**src/rtl/param_sum_sequencer.sv**
```systemverilog
// ============================================================================
// Module   : param_sum_sequencer
// Brief    : Per-frame sum of COUNT streamed operands offset by constant P,
//            built on one shared adder and returned on a valid/ready output.
// Revision : 1.0 - initial release
// ============================================================================
`default_nettype none

module param_sum_sequencer #(
    parameter int        WIDTH = 32,
    parameter int signed P     = 1,
    parameter int        COUNT = 2
) (
    input  logic             clk,
    input  logic             rst,
    input  logic             start,
    output logic             busy,
    input  logic [WIDTH-1:0] in_data,
    input  logic             in_valid,
    output logic             in_ready,
    output logic [WIDTH-1:0] out_data,
    output logic             out_valid,
    input  logic             out_ready,
    output logic [7:0]       op_cnt
);

    localparam logic [WIDTH-1:0] C_SEED = WIDTH'(P);
    localparam logic [7:0]       C_LAST = 8'(COUNT - 1);

    typedef enum logic [1:0] {
        ST_IDLE  = 2'd0,
        ST_ACCUM = 2'd1,
        ST_DONE  = 2'd2
    } state_t;

    state_t           r_state;
    state_t           w_next;
    logic [WIDTH-1:0] r_acc;
    logic [WIDTH-1:0] r_out;
    logic [7:0]       r_cnt;
    logic [WIDTH-1:0] w_sum;
    logic             w_beat;
    logic             w_last;

    assign w_sum  = r_acc + in_data;
    assign w_beat = (r_state == ST_ACCUM) && in_valid;
    assign w_last = w_beat && (r_cnt == C_LAST);

    always_ff @(posedge clk or posedge rst) begin
        if (rst) begin
            r_state <= ST_IDLE;
        end else begin
            r_state <= w_next;
        end
    end

    always_comb begin
        w_next = r_state;
        case (r_state)
            ST_IDLE:  if (start)     w_next = ST_ACCUM;
            ST_ACCUM: if (w_last)    w_next = ST_DONE;
            ST_DONE:  if (out_ready) w_next = ST_IDLE;
            default:                 w_next = ST_IDLE;
        endcase
    end

    // The result register is loaded only on the final beat, so it holds the
    // previous frame's sum through IDLE and the next ACCUM phase.
    always_ff @(posedge clk or posedge rst) begin
        if (rst) begin
            r_acc <= '0;
            r_cnt <= '0;
            r_out <= '0;
        end else begin
            if (r_state == ST_IDLE && start) begin
                r_acc <= C_SEED;
                r_cnt <= '0;
            end
            if (w_beat) begin
                r_acc <= w_sum;
                r_cnt <= r_cnt + 8'd1;
            end
            if (w_last) begin
                r_out <= w_sum;
            end
        end
    end

    assign busy      = (r_state != ST_IDLE);
    assign in_ready  = (r_state == ST_ACCUM);
    assign out_valid = (r_state == ST_DONE);
    assign out_data  = r_out;
    assign op_cnt    = r_cnt;

endmodule

`default_nettype wire

```
**config.mk**
```make
export PLATFORM = ihp-sg13g2
export DESIGN_NAME = param_sum_sequencer
export DESIGN_NICKNAME = d
export VERILOG_FILES = /design/src/rtl/param_sum_sequencer.sv
export SDC_FILE = /design/constraint.sdc
export NUM_CORES = 1
export LEC_CHECK = 0
export ABC_CLOCK_PERIOD_IN_PS = 2700
export BUFFER_PORTS_ARGS = -buffer_cell sg13g2_buf_4
export CAP_MARGIN = 20
export CORE_ASPECT_RATIO = 0.9
export CORE_MARGIN = 30
export CORE_UTILIZATION = 45
export DETAILED_ROUTE_END_ITERATION = 8
export PLACE_DENSITY = 0.65
export SLEW_MARGIN = 20
export SYNTH_ARGS = -nofsm -noshare
export SYNTH_HDL_FRONTEND = slang
export SYNTH_SLANG_ARGS = --single-unit
export TNS_END_PERCENT = 20
```
**constraint.sdc**
```tcl
create_clock -name clk -period 2.7 [get_ports clk]
set_input_delay 0.54 -clock clk [delete_from_list [all_inputs] [get_ports clk]]
set_output_delay 0.54 -clock clk [all_outputs]
set_load 0.005 [all_outputs]
```
Word-level counts from Yosys, hierarchy flattened

Cells that the tools add are included.

Reductions and logical operators: 7
Add/sub/neg operators: 2
Equal/unequal tests: 6
Multiplexer cells: 8

Operator list:

| operator                                       | number |
|---|---|
| 2-to-1 mux 32 bit                              | 2 |
| adder 32 bit                                   | 1 |
| 2-to-1 mux 8 bit                               | 2 |
| adder 8 x 1 -> 8 bit (second input constant)   | 1 |
| == test 8 x 1 -> 1 bit (second input constant) | 1 |
| 2-to-1 mux 2 bit                               | 3 |
| one-hot mux 2 bit (3 select lines)             | 1 |
| != test 2 x 1 -> 1 bit (second input constant) | 2 |
| nonzero test 2 bit                             | 2 |
| logical AND 1 bit                              | 3 |
| AND reduction 3 bit                            | 1 |
| == test 2 x 1 -> 1 bit (second input constant) | 1 |
| == test 2 bit (second input constant)          | 1 |
| zero test 2 bit                                | 1 |
| != test 2 bit (second input constant)          | 1 |

Output and inout bits: 43
Register bits after elaboration: 74
Input port bits: 37
Logic and storage cells: 27

Logic depth before layout (Yosys ltp)

Gate-level depths: netlist of run 1.

Depth after elaboration: 5
Gate-level depth with buffers: 14
Mapped depth without buffers: 12

Least setup slack after synthesis of run 1

OpenSTA, ideal clock, no wires.

Kind: input -> register
Start: input port in_data[15]
End: register r_out[30] (netlist: out_data[30])
Path buffers: 1
Library setup time: 0.123 ns
Data required time: 2.577 ns
Path slack: 0.279 ns
Cell stages on the path: 13
Arrival time: 2.298 ns
Path through: buf_4 -> nor2_1 -> nor3_2 -> o21ai_1 -> a221oi_1 -> or4_1 -> a221oi_1 -> nand4_1 -> a22oi_1 -> o21ai_1 -> a21o_1 -> or4_1 -> nand4_1

Word-level cells in the longest chain between the ends: 1

RTL lines:

| item                 | line | RTL |
|---|---|---|
| from (decl)          | 18   | `input logic [WIDTH-1:0] in_data,` |
| adder 32 bit         | 45   | `assign w_sum = r_acc + in_data;` |
| to (signal assigned) | 84   | `r_out <= w_sum;` |
| to (decl)            | 39   | `logic [WIDTH-1:0] r_out;` |

No other way between the ends.
A chain may end at the register's enable or synchronous reset.

Worst setup path in the final report of run 1

Same ends and word-level chain as after synthesis.

==> results of run 1 <==
## final cells by class
class	count	area share [%]
sequential	74	32.8
inverter	33	1.63
clock buffer	17	6.79
multi-input combinational	495	44.7
clock inverter	6	0.296
timing repair buffer	129	13.7
## path summary, 6_finish.rpt
check	cells past startpoint	start	endpoint
setup / recovery	13	in_data[15]	out_data[30]
hold / removal	2	out_data[20]	out_data[20]
setup reg to reg	12	r_acc[15]	out_data[30]
hold reg to reg	2	out_data[20]	out_data[20]
max in group asynchronous	4	rst	op_cnt[0]
min in group asynchronous	2	rst	out_data[15]
## layout by cell type (no fill, tap or decap), drive strengths merged
cell	n
a21o	22
a21oi	28
a221oi	13
a22oi	25
and2	18
and4	2
buf	146
dfrbpq	74
inv	39
mux2	2
nand2	79
nand2b	4
nand3	23
nand3b	3
nand4	8
nor2	55
nor2b	5
nor3	18
nor4	10
o21ai	93
or2	13
or3	2
or4	3
xnor2	50
xor2	19
## metrics by stage
| stage | instances | total power [W] |
|---|---|---|
| floorplan | 665 | 0.00373 |
| global route | 754 | 0.00597 |
| finish | 754 | 0.00562 |
| CTS | 754 | 0.00566 |
| global placement | 731 | 0.00432 |
| detailed placement | 731 | 0.00438 |
## sequential cells by signal, summed over array words and instances, names as in the netlist
name	cells
op_cnt	8
out_data	32
r_acc	32
r_state	2
## per-layer routing
layer / wire, µm / track usage [%] / vias to the layer above
Metal3: 8170 / 9.46 / 84
Metal1: - / - / 2487
Metal5: 5 / 0 / -
Metal4: 300 / 0 / 4
Metal2: 10800 / 16.1 / 2117
## worst max-delay path: stages
cell	delay [ns]
buf_4	0.07
nor2_1	0.14
nor3_2	0.09
o21ai_1	0.20
a221oi_1	0.15
or4_1	0.26
a221oi_1	0.23
nand4_1	0.22
nor4_1	0.19
nor4_1	0.11
a21o_1	0.15
or4_1	0.17
nand4_1	0.05
## logic make-up after synthesis
family / Yosys count / synth area share (%)
buffers and inverters: 96 / 8.05
flip-flops: 74 / 38.9
AO/OA/AOI/OAI: 181 / 19.8
AND/OR/NAND/NOR: 243 / 22.0
XOR/XNOR: 69 / 10.8
multiplexers: 2 / 0.390
## power groups by stage
stage / registers, W / clock network, W / logic, W
finish: 0.00236 / 0.00127 / 0.00199
global route: 0.00240 / 0.00133 / 0.00223
CTS: 0.00236 / 0.00129 / 0.00201
detailed placement: 0.00237 / 0 / 0.00201
global placement: 0.00235 / 0 / 0.00196
floorplan: 0.00222 / 0 / 0.00151
==> results.txt, run 1 <==
Comb power frac = 35.4%
Final Skew = 0.00420 ns
Row Count = 36
Max_cap viols = 0
Die Width = 212 µm
Final Hold Vio Count = 0
Core area = 0.0206 mm²
Crit end category = register
Most common cell in the netlist = o21ai_1
Initial DRC Count = 199
Run status = complete, but fails checks
Post-DP HPWL = 15.4 mm
R2R Setup Slk = 0.33 ns
Util after Layout = 53.6%
Post-DRT Antenna Nets = 0
Post-cts resize count = 0
Tcrit/Tclk final = 89.5%
Cells after synthesis = 665
# DRC = 0
Vias in the first global route = 4702
Max clock buf depth = 2
Leak = 674 nW
Net Sw Frac = 30.8%
First-pass GRT wire length = 30.2 mm
Switching power total = 0.00173 W
Slew of the pin with the lowest slew margin = 0.544 ns
Final Cell Area = 0.0110 mm²
Syn_nets = 702
Area of the multi-input gates = 0.00494 mm²
Final setup fails = 0
Slew margin rel. = 78.3%
Synth unique cells = 33
DIE AREA = 0.0416 mm²
Most frequent cells after synthesis = 93 x o21ai_1, 79 x nand2_1, 74 x dfrbpq_1
CTS tree = built
Worst-case vdd ir drop = 0.00627 V
Place WS = 0.0130 ns
Critical Path RT = 2.87 ns
Worst Hold Slack = 0.282 ns
Synthesized area per cell = 14.0 µm²
Number of synthesized register bits = 74
Vias/cell = 6.22
Initial antenna violation count = 0
# port buffers = 79
Vias = 4692
Die height = 196 µm
TAP cells = 0
Largest net degree at the start of global routing = 17
Post-layout nets = 787
Failing checks = fanout limit
Post-Synthesis Cell Area = 0.00931 mm²
Postcts setup bufs = 0
CTS root buffer = buf_8
N_diodes = 0
TritonRoute pass-1 iters = 4
CP Launch Type = input port
Initial core utilization = 45.3%
Cts hold-fix bufs = 0
DRT Wirelength = 19.2 mm
Placer Congestion = 0.517
Wire length per cell = 25.5 µm
Register area = 0.00363 mm²
Synth top area share = 38.9%
Dominant cell type by area after synthesis = dfrbpq_1
HP Class = reg2reg
Worst setup path category = in2reg
Total gr overflow = 0
TritonCTS sink count = 74
RSZ-0062 raised after global routing = false
Top cells by area, synth = dfrbpq_1 39%, o21ai_1 9.1%, xnor2_1 7.8%, nand2_1 6.2%, nor2_1 4.2%
Filler instances = 1145
Worst EP arrival = 2.59 ns
H-tree levels = 4
Io pins = 80
Synth Flop Type = dfrbpq_1
Placed Area = 0.0103 mm²
Fmax = 0.414 GHz
Total CTS buffers = 17
Crit Path Max Fanout = 6
Max Slew Vio Count = 0
Internal = 0.00389 W
Synth-to-layout area growth = 18.5%
Setup TNS = 0 ns
Clock-pin slew on the worst setup and hold paths = 0.03 ns
Max-fanout violation count = 1
Worst-skew pair later-pin latency = 0.29 ns
PnR worst setup slack = 0.284 ns
Global Route Usage Sum = 6.20%
Sequential share of the synthesized area = 38.9%
Ys Warns = 1
Min Clock Period, post-route = 2.42 ns
Power Density = 510 mW/mm²
Clk pwr share = 22.6%
Share of cells above drive strength 1 = 13.5%
Reg power frac = 42.0%
(Power assumes the default switching activity.)
==> run 2, diff against run 1 <==
Settings changed: ABC_CLOCK_PERIOD_IN_PS 2700 to 2100, PLACE_DENSITY 0.65 to 0.68.
Clock period 2.7 ns to 2.1 ns, I/O delays scaled along.
==> results.txt, run 2 (synthesized netlist as in run 1, its figures left out) <==
Run status = complete, but fails checks (unchanged)
Failing checks = fanout limit, setup timing (was fanout limit)
HP Class = reg2reg (unchanged)
Core area = 0.0206 mm² (unchanged)
Io pins = 80 (unchanged)
Worst EP arrival = 2.43 ns (was 2.59 ns)
Final Hold Vio Count = 0 (unchanged)
PnR worst setup slack = -0.155 ns (was 0.284 ns)
Filler instances = 1131 (was 1145)
Crit Path Max Fanout = 5 (was 6)
Post-layout nets = 883 (was 787)
# port buffers = 79 (unchanged)
Largest net degree at the start of global routing = 17 (unchanged)
Synth-to-layout area growth = 26.7% (was 18.5%)
Most common cell after layout, fill and taps aside = buf_1 (was o21ai_1)
Leak = 630 nW (was 674 nW)
Register area = 0.00363 mm² (about the same)
Worst setup path category = reg2reg (was in2reg)
Vias in the first global route = 5175 (was 4702)
Power Density = 636 mW/mm² (was 510 mW/mm²)
Max clock buf depth = 2 (unchanged)
Max Slew Vio Count = 0 (unchanged)
Wire length per cell = 24.2 µm (was 25.5 µm)
Tcrit/Tclk final = 107%
Total gr overflow = 0 (unchanged)
WHS Path Cells = 2 (unchanged)
Initial DRC Count = 232 (was 199)
Final Skew = 0.0177 ns (was 0.00420 ns)
CTS tree = built (unchanged)
Max-fanout violation count = 1 (unchanged)
Post-DP HPWL = 16.4 mm (was 15.4 mm)
Post-DRT Antenna Nets = 0 (unchanged)
Slew of the pin with the lowest slew margin = 0.341 ns (was 0.544 ns)
First-pass GRT wire length = 33.0 mm (was 30.2 mm)
Die height = 196 µm (unchanged)
CP Launch Type = register (was input port)
Total CTS buffers = 17 (unchanged)
Global Route Usage Sum = 6.76% (was 6.20%)
Critical Path RT = 2.28 ns (was 2.87 ns)
Vias/cell = 5.96 (was 6.22)
FF-to-FF path depth = 15 (was 12)
Area of the multi-input gates = 0.00500 mm² (was 0.00494 mm²)
Final std cells w/o fill = 850 (was 754)
Vias = 5062 (was 4692)
Die Width = 212 µm (unchanged)
TAP cells = 0 (unchanged)
TritonRoute pass-1 iters = 4 (unchanged)
N_diodes = 0 (unchanged)
Share of cells above drive strength 1 = 13.5% (about the same)
TritonCTS sink count = 74 (unchanged)
Initial antenna violation count = 0 (unchanged)
Place WS = -0.420 ns (was 0.0130 ns)
Worst-skew pair later-pin latency = 0.31 ns (was 0.29 ns)
Max_cap viols = 0 (unchanged)
Row Count = 36 (unchanged)
RSZ-0062 raised after global routing = true (was false)
Total design power = 0.00750 W (was 0.00562 W)
Cts hold-fix bufs = 0 (unchanged)
Worst Hold Slack = 0.284 ns (was 0.282 ns)
CTS root buffer = buf_8 (unchanged)
DRT Wirelength = 20.6 mm (was 19.2 mm)
Placer Congestion = 0.513 (was 0.517)
Most frequent cells in the layout = 141 x buf_1, 93 x o21ai_1, 79 x buf_4 (was 93 x o21ai_1, 79 x nand2_1, 79 x buf_4)
DIE AREA = 0.0416 mm² (unchanged)
Fmax = 0.443 GHz
Slew margin rel. = 86.4% (was 78.3%)
Final setup fails = 11 (was 0)
Min Clock Period, post-route = 2.26 ns
Initial core utilization = 45.3% (unchanged)
H-tree levels = 4 (unchanged)
Crit end category = register (unchanged)
Worst-case vdd ir drop = 0.0156 V (was 0.00627 V)
Clock-pin slew on the worst setup and hold paths = 0.03 ns (about the same)
Placed cells = 818 (was 731)
# DRC = 0 (unchanged)
==> run 2: changes by cell type in the layout (fill, tap and decap cells not counted), sizes merged <==
cell  previous run  this run
buf            146       242
==> run 2: through the flow <==
step                      setup TNS, ns  cell area (µm²)  util [%]
after global routing              -4.63            11800      57.4
after detailed placement          -7.17            10900      52.9
after CTS                        -0.555            11700      57.0
after global placement            -5.52            10900      52.9
final                            -0.766            11800      57.4
after floorplan                  -0.995             9350         -
==> run 2: what timing repair did <==
| action | in CTS | in global routing |
|---|---|---|
| setup endpoints to repair | 14 | 23 |
| resized for setup | 5 | 5 |
| setup buffers | 3 | 6 |
| pin swaps | 20 | 8 |
==> run 2: layout make-up <==
cell class	count	share of cell area, %
Clock inverter	6	0.277
Clock buffer	17	6.35
Timing Repair Buffer	225	18.8
Sequential cell	74	30.7
Multi-Input combinational cell	495	42.3
Inverter	33	1.52
==> run 2: critical path: stages (launching register included) <==
cell and delay [ns]:
dfrbpq_2 0.19, a22oi_1 0.09, o21ai_1 0.12, o21ai_1 0.22
a221oi_1 0.12, or4_1 0.24, a221oi_1 0.20, buf_1 0.12
nand4_1 0.11, buf_2 0.11, nor4_2 0.14, nor4_2 0.09
a21oi_2 0.13, buf_1 0.10, a21o_1 0.07, nand3_1 0.07
==> run 2: power breakdown <==
group          switching, W  internal (W)
logic               0.00153       0.00133
registers          0.000315       0.00269
clock network      0.000488       0.00115
==> run 2: routing by layer <==
metal   track usage, %  wire (µm)  up-vias
Metal1               -          -     2691
Metal2            17.3      11300     2263
Metal3            10.5       8620      108
Metal4          0.0420        649        0
Metal5               0          0        -
==> run 2: worst paths after layout <==
check / to / startpoint / slack (ns)
setup / recovery: out_data[31] / r_acc[16] / -0.16
hold / removal: out_data[6] / out_data[6] / 0.28
setup reg to reg: out_data[31] / r_acc[16] / -0.16
hold reg to reg: out_data[6] / out_data[6] / 0.28
max in group asynchronous: out_data[3] / rst / 1.14
min in group asynchronous: r_acc[7] / rst / 0.38
